[config.mk]
export PLATFORM = asap7
export DESIGN_NAME = instruction_fetch
export DESIGN_NICKNAME = d
export VERILOG_FILES = /design/src/rtl/instruction_fetch.sv
export SDC_FILE = /design/constraint.sdc
export NUM_CORES = 1
export LEC_CHECK = 0
export BUFFER_PORTS_ARGS = -buffer_cell BUFx2_ASAP7_75t_R
export CORE_ASPECT_RATIO = 1.75
export CORE_UTILIZATION = 58
export CORNER = BC
export DETAILED_ROUTE_END_ITERATION = 10
export HOLD_SLACK_MARGIN = 5.0
export PLACE_DENSITY = 0.95
export RECOVER_POWER = 100
export SLEW_MARGIN = 20
export SYNTH_ARGS = -nofsm -noshare
export SYNTH_HDL_FRONTEND = slang
export SYNTH_SLANG_ARGS = --single-unit
[constraint.sdc]
# times in ps, capacitances in fF
create_clock -name clk -period 1150 [get_ports clk]
set_input_delay 172.5 -clock clk [delete_from_list [all_inputs] [get_ports clk]]
set_output_delay 172.5 -clock clk [all_outputs]
set_load 0.5 [all_outputs]
[src/rtl/instruction_fetch.sv]
// PC generation and IF/ID staging register in front of a combinational-read instruction memory.
// Optional misaligned-redirect trap enabled by defining FETCH_MISALIGN_TRAP_EN.
module instruction_fetch #(
    parameter logic [31:0] RESET_PC   = 32'h0000_0000,
    parameter int unsigned IMEM_BYTES = 1024
) (
    input  logic        clk,
    input  logic        reset,
    input  logic        stall,
    input  logic        redirect_valid,
    input  logic [31:0] redirect_target,
    output logic [31:0] read_address,
    input  logic [31:0] instruction_code,
    output logic [31:0] if_id_pc,
    output logic [31:0] if_id_pc_plus4,
    output logic [31:0] if_id_instruction,
    output logic        if_id_valid,
    output logic [31:0] fetch_count,
    output logic        fetch_fault
);

    localparam logic [31:0] LAST_PC = 32'(IMEM_BYTES - 4);
    localparam logic [31:0] NOP     = 32'h0000_0013;

    logic [31:0] pc;
    logic [31:0] pc_plus4;
    logic        in_range;
    logic        halted;
    logic        trap;

    assign read_address = pc;
    assign pc_plus4     = pc + 32'd4;
    assign in_range     = (pc <= LAST_PC);

`ifdef FETCH_MISALIGN_TRAP_EN
    typedef enum logic {RUN, HALT} state_t;
    state_t state;

    assign halted = (state == HALT);
    assign trap   = redirect_valid && (redirect_target[1:0] != 2'b00);

    // Once halted, only reset clears the fault; stall and redirect are ignored.
    always_ff @(posedge clk or posedge reset) begin
        if (reset) begin
            state       <= RUN;
            fetch_fault <= 1'b0;
        end else if (!halted && trap) begin
            state       <= HALT;
            fetch_fault <= 1'b1;
        end
    end
`else
    logic unused_target_lsbs;

    assign halted             = 1'b0;
    assign trap               = 1'b0;
    assign fetch_fault        = 1'b0;
    assign unused_target_lsbs = ^redirect_target[1:0];
`endif

    always_ff @(posedge clk or posedge reset) begin
        if (reset) begin
            pc                <= RESET_PC;
            if_id_pc          <= '0;
            if_id_pc_plus4    <= '0;
            if_id_instruction <= NOP;
            if_id_valid       <= 1'b0;
            fetch_count       <= '0;
        end else if (halted || trap) begin
            if_id_valid <= 1'b0;
        end else if (redirect_valid) begin
            pc          <= {redirect_target[31:2], 2'b00};
            if_id_valid <= 1'b0;
        end else if (!stall) begin
            if (!in_range) begin
                // Parked past the end of memory until a redirect arrives.
                if_id_valid <= 1'b0;
            end else begin
                pc                <= pc_plus4;
                if_id_pc          <= pc;
                if_id_pc_plus4    <= pc_plus4;
                if_id_instruction <= instruction_code;
                if_id_valid       <= 1'b1;
                fetch_count       <= fetch_count + 32'd1;
            end
        end
    end

endmodule

# Yosys cells after proc, flatten, opt, wreduce, memory -nomap -nowiden
# Index checks and enable logic that the tools add are counted.
# totals
output_inout_bits,162
elab_cells,21
register_bits,161
# op_classes
n_bitwise,2
reduce_logical,3
eq_ne,1
n_lt_le_gt_ge,1
mux,6
n_addsub,2
# op_table
cell,n
32-bit two-way mux,3
32-bit by 1-bit adder with 32-bit output (second input constant),1
32-bit by 3-bit adder with 32-bit output (second input constant),1
32-bit by 10-bit <= comparator with 1-bit output (second input constant),1
1-bit two-way mux,3
3-bit AND reduction,1
2-bit by 1-bit inequality test with 1-bit output (second input constant),1
1-bit inverter,2
2-bit AND reduction,1
2-bit nonzero test,1

# Longest topological paths before layout
# Gate-level depths: netlist (run 1).
# logic_depth
ltp_word,4
ltp_mapped,8

# Worst setup path after synthesis (run 1)
# OpenSTA, ideal clock, no wires.
# synth_timing
path_type,input-to-reg
startpoint,input port stall
endpoint,register fetch_count[18]
n_path_buf,2
arrival_ps,317.6
path_stages,7
setup_slack_ps,816.9
cell_sequence,INVx1 AND5x2 AND4x1 BUFx6f BUFx12f AND5x2 XNOR2x1
# synth_via
elab_chain_len,2
# synth_lines
item,line_no,source
"start, declared",9,"input logic stall,"
1-bit inverter (no line),--,
3-bit AND reduction (no line),--,
"end signal, assigned",84,fetch_count <= fetch_count + 32'd1;
"end, declared",18,"output logic [31:0] fetch_count,"
# No other way between the ends.
# A chain may end at the register's enable or synchronous reset.

# Final worst setup path (run 1)
# layout_timing
startpoint,input port redirect_valid
endpoint,register fetch_count[31]
# layout_via
elab_chain_len,2
# layout_lines
item,line_no,source
"start, declared",10,"input logic redirect_valid,"
1-bit inverter (no line),--,
3-bit AND reduction (no line),--,
# No other way between the ends.

==> results of run 1 <==
## flip-flops by register name, summed over array words and instances, names as in the netlist
register / count
fetch_count: 32
if_id_instruction: 32
if_id_pc: 30
if_id_pc_plus4: 30
read_address: 30
if_id_valid: 1
## where the power goes
group          internal, W  total [W]  switching [W]
sequential        0.000151   0.000155     0.00000390
combinational    0.0000139  0.0000320      0.0000180
clock             0.000111   0.000190      0.0000790
total             0.000276   0.000377       0.000101
## Yosys cell counts, drive strengths merged, types with 3 or more instances
master / n
BUF: 34
OR5: 5
AND5: 9
NOR2: 62
INV: 163
DFFASRHQN: 155
OA211: 5
OR4: 17
AND2: 24
AND3: 11
OA21: 46
AO21: 35
XNOR2: 33
AND4: 14
OR3: 13
NAND2: 5
AOI21: 3
OR2: 44
## routing by layer
metal / vias up / GRT usage (%)
M5: 0 / 4.688
M4: 146 / 5.383
M7: - / 0
M2: 3792 / 19.65
M3: 544 / 24.55
M6: 0 / 0
M1: 2670 / -
## cell families after synthesis
| family | Yosys count | synth area share, % |
|---|---|---|
| other cells | 2 | 0.08458 |
| flops | 155 | 56.81 |
| compound gates | 91 | 8.627 |
| buf+inv | 197 | 9.783 |
| simple gates | 207 | 19.51 |
| xor+xnor | 33 | 5.187 |
## worst paths after layout
path,startpoint,end,slack (ps),cells past startpoint
max in group asynchronous,reset,if_id_instruction[1],708,5
min in group asynchronous,reset,if_id_pc[30],109,2
min reg2reg,fetch_count[31],fetch_count[31],40,1
max reg2reg,read_address[25],fetch_count[31],674,6
max,redirect_valid,fetch_count[31],525,6
min,fetch_count[31],fetch_count[31],40,1
## stage by stage
| step | area [sq um] | util [%] |
|---|---|---|
| detailed placement | 127.9 | 72.56 |
| floorplan | 110.4 | - |
| CTS | 133.1 | 75.49 |
| global placement | 127.5 | 72.32 |
| finish | 132.4 | 75.14 |
| global route | 132.4 | 75.14 |
## critical path, stage by stage
cell	delay (ps)
BUFx2	50
INVx1	90
AND4x1	151
BUFx2	109
AND5x1	52
XNOR2x1	17
## layout make-up
class                   instances  area (sq um)  share of cell area, %
tie cells                     162         7.086                  5.350
multi-input cells             331         33.77                  25.50
repair buffers                226         16.74                  12.64
inverters                     163         7.130                  5.383
clock inverters                 8        0.6707                 0.5064
well taps                     130         3.791                  2.862
flip-flops and latches        155         58.76                  44.36
clock buffers                  24         4.505                  3.402
==> results by group, run 1 <==
Setup path
  • Critical path type: input port to flip-flop
  • Maximum fanout along the worst path: 54
  • Req. time, crit path: around 1200 ps
  • Critical Path End Type: flip-flop
  • WP data arrival: 669 ps
  • CP Launch Type: input port

Synth
  • Synth Instances: ~690
  • Area leader, netlist: DFFASRHQNx1
  • Prevailing post-synth register cell: DFFASRHQNx1
  • Mean post-synth cell area: 0.1510 sq um
  • Synthesis Warnings: 1
  • Area of the mapped netlist: a little over 100 sq um
  • Yosys cell types: 30
  • Synth Register Bits: roughly 160
  • Post-synth top area share: a little under three fifths
  • Top area cells in the synthesized netlist: DFFASRHQNx1 (57%), INVx1 (6.9%), NOR2x1 (5.2%)
  • Async set-reset flop share out of synthesis: 100.0%
  • Post-synthesis sequential area ratio: 56.81%

Detailed routing
  • DR iter-0 viols: 214
  • Pre-antenna DRT Iters: 4
  • DR DRC count: 0
  • Drt wl/cell: roughly 1.8 microns
  • M3 routed WL: approximately 1200 microns
  • Final wirelength: roughly 2200 microns
  • DRT antenna net count: 0
  • Vias per cell: around 6
  • M2 Wirelength: slightly above 600 microns
  • WL M4: roughly 270 microns
  • Top sig layer: M5
  • Via count: 7152

Clocking
  • Root Driver: BUFx4
  • Num CTS Buffers: 17
  • Post-CTS setup buffers: 0
  • Worst-path clk slew: around 12 ps
  • Cts hold-fix bufs: 0
  • Clock Sinks: 155
  • Clock Path Buffers: 2
  • H-Tree Level Count: 4
  • CTS tree: built
  • Clock latency on the worst-skew pair: slightly above 60 ps
  • CTS resizes: 0

Min path
  • Min-delay worst type: flip-flop to flip-flop

STA
  • Setup TNS: 0 ps
  • Final Hold Fails: 0
  • Final min period: between 600 and 700 ps
  • Clock Skew: 4.662 ps
  • Final Hold Slack: ~40 ps
  • Unrepaired setup endpoints after global routing: no
  • Pin slew with the least headroom to its limit: ~300 ps
  • Final setup margin: ~520 ps
  • Fin crit share: around 54%
  • Worst relative slew slack: a little under 6%
  • Fmax achieved: 1599 MHz
  • Final setup vio count: 0
  • Final Max Tran Viols: 0

Finish
  • Layout area overhead: 28.05%
  • Final #Nets: between 1000 and 1500
  • Final Non-Filler Cells: between 1000 and 1500
  • Commonest cells after routing, fill and taps aside: BUFx2 (226), INVx1 (163), DFFASRHQNx1 (155), TIEHIx1 (155), NOR2x1 (62)
  • Commonest non-fill, non-tap cell in the layout: BUFx2
  • Share of cells above drive strength 1: a little under two fifths
  • Layout fillers: 733
  • N_diodes: 0

Power and ir drop
  • Pwr/cell area: around 2800 nW/um^2
  • Leak: 74.17 nW
  • Maximum VDD drop: between 1500 and 2000 uV
  • PnR Total Power: 0.0003770 W

Placement
  • # port buffers: between 200 and 250
  • Post-Place Setup Slack: around 560 ps
  • Gpl congestion: around 0.56
  • Inst Count DP: 1165
  • HPWL Detailed: 1648 microns

Floorplanning
  • Initial Utilization: between 50% and 60%
  • Core Region: ~180 sq um
  • Die X: 12.09 microns
  • Die height: between 15 and 20 microns
  • Number of top-level pins: between 200 and 250
  • Die ar.: about 240 sq um
  • Cell Rows: 65

GRT
  • Largest net degree at the start of global routing: 95
  • Number of global-route vias before repair: 7077
  • First-pass GRT wire length: between 3000 and 4000 microns
  • Total GRT Usage: 11.11%
  • Grt ovf: 0

Run status
  • Run status: complete, no violations

Job
  • Max_cap viols: 0
Power figures use the tool's default switching activity.
==> run 2, diff against run 1 <==
--- a/config.mk
+++ b/config.mk
@@ -7,11 +7,11 @@
 export LEC_CHECK = 0
 export BUFFER_PORTS_ARGS = -buffer_cell BUFx2_ASAP7_75t_R
 export CORE_ASPECT_RATIO = 1.75
-export CORE_UTILIZATION = 58
+export CORE_UTILIZATION = 53
 export CORNER = BC
 export DETAILED_ROUTE_END_ITERATION = 10
 export HOLD_SLACK_MARGIN = 5.0
-export PLACE_DENSITY = 0.95
+export PLACE_DENSITY = 0.9
 export RECOVER_POWER = 100
 export SLEW_MARGIN = 20
 export SYNTH_ARGS = -nofsm -noshare
==> constraint.sdc (replaced) <==
# times in ps, capacitances in fF
create_clock -name clk -period 600 [get_ports clk]
set_input_delay 90 -clock clk [delete_from_list [all_inputs] [get_ports clk]]
set_output_delay 90 -clock clk [all_outputs]
set_load 0.5 [all_outputs]
==> results by group, run 2 (synthesis results as in run 1) <==
Clocking
  • Cts hold-fix bufs: 0 (unchanged)
  • Clock Path Buffers: 2 (unchanged)
  • CTS resizes: 0 (unchanged)
  • Post-CTS setup buffers: 0 (unchanged)
  • CTS tree: built
  • Clock latency on the worst-skew pair: 65 ps (+2 ps)
  • Root Driver: BUFx4
  • Num CTS Buffers: 17 (unchanged)
  • H-Tree Level Count: 4 (unchanged)
  • Clock Sinks: 155 (unchanged)
  • Worst-path clk slew: 11 ps (about the same)

Setup path
  • Cell mode on critical path: AND4x1
  • CP Launch Type: flip-flop
  • Critical path type: flip-flop to flip-flop
  • Crit-path leading delay family: simple AND/OR/NAND/NOR gates
  • R2r setup slk: 200 ps (-473 ps)
  • CP Cell Sequence: AND4x1 > AND4x1 > AND4x1 > BUFx2 > OR2x2 > OA21x2
  • Critical path origin: read_address[25]
  • WP data arrival: 447 ps (-221 ps)
  • CP max-delay cell: AND4x1
  • Critical Path End Type: flip-flop
  • Req. time, crit path: 648 ps (-545 ps)
  • Buf/Inv on CP: 1 (-2)
  • Max incr delay on CP: 124 ps (-27 ps)
  • Worst Reg-to-Reg Cells: 6 (unchanged)
  • Maximum fanout along the worst path: 47 (-13%)
  • Critical R2R Capture: if_id_instruction[10]
  • R2r startpoint: read_address[25]

Floorplanning
  • Number of top-level pins: 230 (unchanged)
  • Initial Utilization: 53.50% (-5.2 points)
  • Die ar.: 257.2 sq um (+8.2%)
  • Core Region: 193.3 sq um (+9.7%)
  • Cell Rows: 68 (+4.6%)
  • Die height: 20.48 microns (+4.1%)
  • Die X: 12.56 microns (+3.9%)

Finish
  • Share of cells above drive strength 1: 38.35% (+0.28 points)
  • Commonest non-fill, non-tap cell in the layout: BUFx2
  • Final core occ: 68.88% (-6.3 points)
  • Layout area overhead: 28.76%
  • Commonest cells after routing, fill and taps aside: BUFx2 (230), INVx1 (163), DFFASRHQNx1 (155), TIEHIx1 (155), NOR2x1 (62)
  • Layout fillers: 919 (+25%)
  • Top flop regs: fetch_count: 32 flops, if_id_instruction: 32 flops
  • N_diodes: 0 (unchanged)
  • Final #Nets: 1125 (+0.089%)

GRT
  • Number of global-route vias before repair: 6812 (-3.7%)
  • Largest net degree at the start of global routing: 88 (-7.4%)
  • Grt ovf: 0 (unchanged)
  • Total GRT Usage: 10.39% (-0.72 points)
  • First-pass GRT wire length: 3396 microns (-0.29%)

Placement
  • HPWL Detailed: 1650 microns (+0.11%)
  • Post-Place Setup Slack: 218.8 ps (-340.6 ps)
  • Gpl congestion: 0.5599 (+0.21%)
  • # port buffers: 220 (unchanged)

Power and ir drop
  • Leak: 74.01 nW (-0.21%)
  • Maximum VDD drop: 3812 uV (+110%)
  • PnR Total Power: 0.0007274 W (+93%)
  • Pwr/cell area: 5462 nW/um^2 (+92%)

STA
  • Final Max Tran Viols: 0 (unchanged)
  • Worst relative slew slack: 14.63% (+8.7 points)
  • Final Hold Fails: 0 (unchanged)
  • Fmax achieved: around 2500 MHz
  • Final setup margin: 200.5 ps (-324.1 ps)
  • Final min period: 399.5 ps
  • Unrepaired setup endpoints after global routing: no
  • Clock Skew: 5.765 ps (+1.103 ps)
  • Final Hold Slack: 37.03 ps (-2.969 ps)
  • Setup TNS: 0 ps (unchanged)
  • Fin crit share: ~67%
  • Final setup vio count: 0 (unchanged)
  • Pin slew with the least headroom to its limit: 273.2 ps (-27.95 ps)

Min path
  • Hold path start: redirect_target[10]
  • Hold endpoint: read_address[10]
  • Hold Path Stages: 3 (+2)
  • Min-delay worst type: input port to flip-flop

Detailed routing
  • WL M4: 222 microns (-18%)
  • Vias per cell: 5.898 (-1.1%)
  • DR DRC count: 0 (unchanged)
  • Via count: 7107 (-0.63%)
  • DRT antenna net count: 0 (unchanged)
  • Final wirelength: 2173 microns (-1.5%)
  • M3 routed WL: 1159 microns (-1.8%)
  • Pre-antenna DRT Iters: 4 (unchanged)
  • DR iter-0 viols: 81 (-62%)
  • M2 Wirelength: 618 microns (-0.16%)
  • Drt wl/cell: 1.803 microns (-1.9%)

Run status
  • Run status: complete, no violations

Job
  • Max_cap viols: 0 (unchanged)
==> run 2: changes by cell type in the layout (fill, tap and decap cells not counted) <==
cell / change
AND5x1: -4
AND5x2: +4
BUFx2: +4
INVx4: -2
AND3x1: +1
AND3x4: -1
BUFx10: -1
BUFx12: +1
INVx3: -1
INVx5: -1
==> run 2: tightest hold or removal path: stages <==
cell and delay (ps):
BUFx2 10, INVx1 6, AOI21x1 6
==> run 2: area by class of cell <==
type	count	area, sq um	area share (%)
Inverter	163	7.130	5.354
Clock inverter	4	0.3208	0.2409
Timing Repair Buffer	227	16.68	12.52
Clock buffer	27	4.884	3.668
Tap cell	136	3.966	2.978
Sequential cell	155	58.76	44.12
Tie cell	162	7.086	5.321
Multi-Input combinational cell	331	34.35	25.79
==> run 2: per-layer routing <==
| layer | up-vias | track usage (%) | share of wire (%) |
|---|---|---|---|
| M1 | 2667 | - | - |
| M2 | 3772 | 18.68 | 28 |
| M3 | 512 | 22.81 | 53 |
| M4 | 156 | 4.459 | 10 |
| M5 | 0 | 4.891 | 7.9 |
| M6 | 0 | 0 | 0 |
| M7 | - | 0 | 0 |
==> run 2: report_power, final <==
| part | leakage (nW) | total [W] | internal, W | switching (W) |
|---|---|---|---|---|
| logic | 51.3 | 0.0000608 | 0.0000266 | 0.0000341 |
| clock network | 4.75 | 0.000369 | 0.000225 | 0.000144 |
| registers | 17.9 | 0.000297 | 0.000290 | 0.00000737 |
==> run 2: how the worst max path moves through the flow <==
| stage | cells past startpoint | end | slack, ps |
|---|---|---|---|
| 3_3_place_gp | 5 | if_id_instruction[14] | 220 |
| 4_1_cts | 6 | if_id_instruction[10] | 274 |
| 5_1_grt | 6 | if_id_instruction[10] | 187 |
| 2_1_floorplan | 1 | if_id_instruction[0] | 105 |
| 3_5_place_dp | 5 | if_id_instruction[10] | 219 |
| 6_report | 6 | if_id_instruction[10] | 200 |
==> run 2: metrics by stage <==
step | cells | area, sq um
6_report | 1205 | 133.2
5_1_grt | 1205 | 133.2
4_1_cts | 1202 | 133.1
3_5_place_dp | 1171 | 127.9
3_3_place_gp | 1171 | 127.9
2_1_floorplan | 845 | 110.4
==> run 3, diff against run 2 <==
==> constraint.sdc (replaced) <==
# times in ps, capacitances in fF
create_clock -name clk -period 380 [get_ports clk]
set_input_delay 57 -clock clk [delete_from_list [all_inputs] [get_ports clk]]
set_output_delay 57 -clock clk [all_outputs]
set_load 0.5 [all_outputs]
==> results by group, run 3 (synthesis results as in run 1) <==
Run status
  • Run status: complete, no violations

Finish
  • Commonest non-fill, non-tap cell in the layout: BUFx2
  • Final #Nets: 1165 (+3.6%)
  • Commonest cells after routing, fill and taps aside: BUFx2 (266), INVx1 (163), DFFASRHQNx1 (155), TIEHIx1 (155), NOR2x1 (62)
  • Layout fillers: 892 (-2.9%)
  • N_diodes: 0 (unchanged)
  • Top flop regs: fetch_count: 32 flops, if_id_instruction: 32 flops
  • Share of cells above drive strength 1: 40.18% (+1.8 points)
  • Layout area overhead: 30.67%

Clocking
  • H-Tree Level Count: 4 (unchanged)
  • Clock Path Buffers: 2 (unchanged)
  • Worst-path clk slew: 12 ps (about the same)
  • Clock latency on the worst-skew pair: 64 ps (about the same)
  • Num CTS Buffers: 17 (unchanged)
  • CTS tree: built
  • Root Driver: BUFx4
  • Clock Sinks: 155 (unchanged)

Setup path
  • Buf/Inv on CP: 1 (unchanged)
  • CP max-delay cell: AND4x1
  • Crit-path leading delay family: simple AND/OR/NAND/NOR gates
  • WP data arrival: 364 ps (-83 ps)
  • Req. time, crit path: 426 ps (-222 ps)
  • Critical path type: flip-flop to flip-flop
  • Maximum fanout along the worst path: 28 (-40%)
  • Critical Path End Type: flip-flop
  • CP Launch Type: flip-flop
  • CP Cell Sequence: AND4x1 > AND5x1 > AND4x1 > BUFx2 > AND5x1 > XNOR2x1
  • Max incr delay on CP: 57 ps (-67 ps)

Placement
  • # port buffers: 220 (unchanged)
  • HPWL Detailed: 1681 microns (+1.9%)
  • Gpl congestion: 0.5555 (-0.79%)
  • Post-Place Setup Slack: 106.9 ps (-111.8 ps)

STA
  • Fin crit share: 83.75% (+17 points)
  • Final Hold Fails: 0 (unchanged)
  • Unrepaired setup endpoints after global routing: no
  • Final Max Tran Viols: 0 (unchanged)
  • Setup TNS: 0 ps (unchanged)
  • Final setup vio count: 0 (unchanged)
  • Pin slew with the least headroom to its limit: 299.3 ps (+26.13 ps)
  • Worst relative slew slack: 6.462% (-8.2 points)
  • Final min period: 318.3 ps (-81.29 ps)
  • Final setup margin: 61.75 ps (-138.7 ps)
  • Clock Skew: 5.448 ps (-0.3163 ps)
  • Fmax achieved: 3142 MHz (+26%)

Detailed routing
  • Pre-antenna DRT Iters: 4 (unchanged)
  • DR DRC count: 0 (unchanged)
  • Vias per cell: 5.970 (+1.2%)
  • M2 Wirelength: 652 microns (+5.5%)
  • Final wirelength: 2259 microns (+4.0%)
  • Via count: 7438 (+4.7%)
  • DR iter-0 viols: 124 (+53%)
  • WL M4: 233 microns (+5.0%)
  • Drt wl/cell: 1.813 microns (+0.54%)
  • DRT antenna net count: 0 (unchanged)
  • M3 routed WL: 1216 microns (+4.9%)

Floorplanning
  • Die X: 12.56 microns (unchanged)
  • Cell Rows: 68 (unchanged)
  • Die height: 20.48 microns (unchanged)
  • Core Region: 193.3 sq um (unchanged)
  • Initial Utilization: 53.50% (unchanged)
  • Number of top-level pins: 230 (unchanged)
  • Die ar.: 257.2 sq um (unchanged)

GRT
  • Total GRT Usage: 10.40% (+0.012 points)
  • First-pass GRT wire length: 3442 microns (+1.4%)
  • Largest net degree at the start of global routing: 57 (-35%)
  • Grt ovf: 0 (unchanged)
  • Number of global-route vias before repair: 7007 (+2.9%)

Power and ir drop
  • Clock power share: 50.2% (-0.6 points)
  • Leak: 75.21 nW (+1.6%)
  • Seq pwr share: 40.6% (-0.3 points)
  • Combinational share of power: 9.2% (+0.8 points)
  • Net Switching: 0.0003077 W (+66%)
  • Pwr/cell area: 8543 nW/um^2 (+56%)
  • Internal cell power: 0.0008469 W (+56%)
  • Maximum VDD drop: 4766 uV (+25%)
  • Net Sw Frac: 26.65% (+1.1 points)

Job
  • Max_cap viols: 0 (unchanged)

Min path
  • Min-delay worst type: input port to flip-flop
run 3: changes by cell type in the layout (fill, tap and decap cells not counted):
cell / before / now
INVx3: 2 / 7
BUFx2: 230 / 266
BUFx10: 17 / 16
AND5x1: 4 / 9
BUFx6f: 0 / 1
AND5x2: 5 / 0
BUFx3: 0 / 1
INVx4: 2 / 1
INVx5: 0 / 1
BUFx8: 3 / 2
run 3: worst register-to-register path: stages (launching register included):
cell         delay [ps]
DFFASRHQNx1          48
AND4x1               25
AND5x1               53
AND4x1               59
BUFx2                51
AND5x1               47
XNOR2x1              17
run 3: worst paths after layout:
| check | depth (start not counted) | endpoint | startpoint | slack, ps |
|---|---|---|---|---|
| max in group asynchronous | 3 | if_id_pc_plus4[27] | reset | 134 |
| hold / removal | 2 | if_id_instruction[16] | instruction_code[16] | 9 |
| setup / recovery | 6 | fetch_count[27] | read_address[28] | 62 |
| hold reg to reg | 1 | fetch_count[31] | fetch_count[31] | 40 |
| setup reg to reg | 6 | fetch_count[27] | read_address[28] | 62 |
| min in group asynchronous | 2 | if_id_instruction[2] | reset | 61 |
run 3: metal layers:
layer / global-route usage (%) / vias up / share of wire [%]
M2: 18.67 / 3994 / 29
M5: 4.544 / 0 / 6.9
M4: 4.232 / 156 / 10
M7: 0 / - / 0
M1: - / 2750 / -
M3: 23.30 / 538 / 54
M6: 0 / 0 / 0
run 3: repair_timing:
item,CTS,global route
hold buffers,10,29
setup buffers,0,0
endpoints found under the hold margin,10,29
gates resized for setup,0,0
run 3: area by class of cell:
cell class / count / area, sq um / area share (%)
Tie cell: 162 / 7.086 / 5.243
Clock buffer: 23 / 4.491 / 3.323
Sequential cell: 155 / 58.76 / 43.47
Timing Repair Buffer: 267 / 19.55 / 14.47
Tap cell: 136 / 3.966 / 2.934
Inverter: 163 / 7.130 / 5.275
Clock inverter: 9 / 0.6998 / 0.5178
Multi-Input combinational cell: 331 / 33.48 / 24.77
run 3: through the flow:
stage	hold WS [ps]	cells	cell area, sq um	total power, W	util (%)
after CTS	5.949	1217	134.4	0.001151	69.52
after global routing	5.064	1246	135.2	0.001184	69.91
final	9.011	1246	135.2	0.001155	69.91
after detailed placement	39.75	1175	128.5	0.0005742	66.46
after global placement	39.25	1175	128.5	0.0005728	66.46
after floorplan	38.00	845	110.4	0.0005432	-
run 3: power by group through the flow:
stage / Sequential, W / Clock [W] / Combinational, W
global route: 0.000469 / 0.000603 / 0.000112
CTS: 0.000468 / 0.000584 / 0.0000991
floorplan: 0.000477 / 0 / 0.0000659
global placement: 0.000478 / 0 / 0.0000952
detailed placement: 0.000478 / 0 / 0.0000962
finish: 0.000469 / 0.000579 / 0.000106
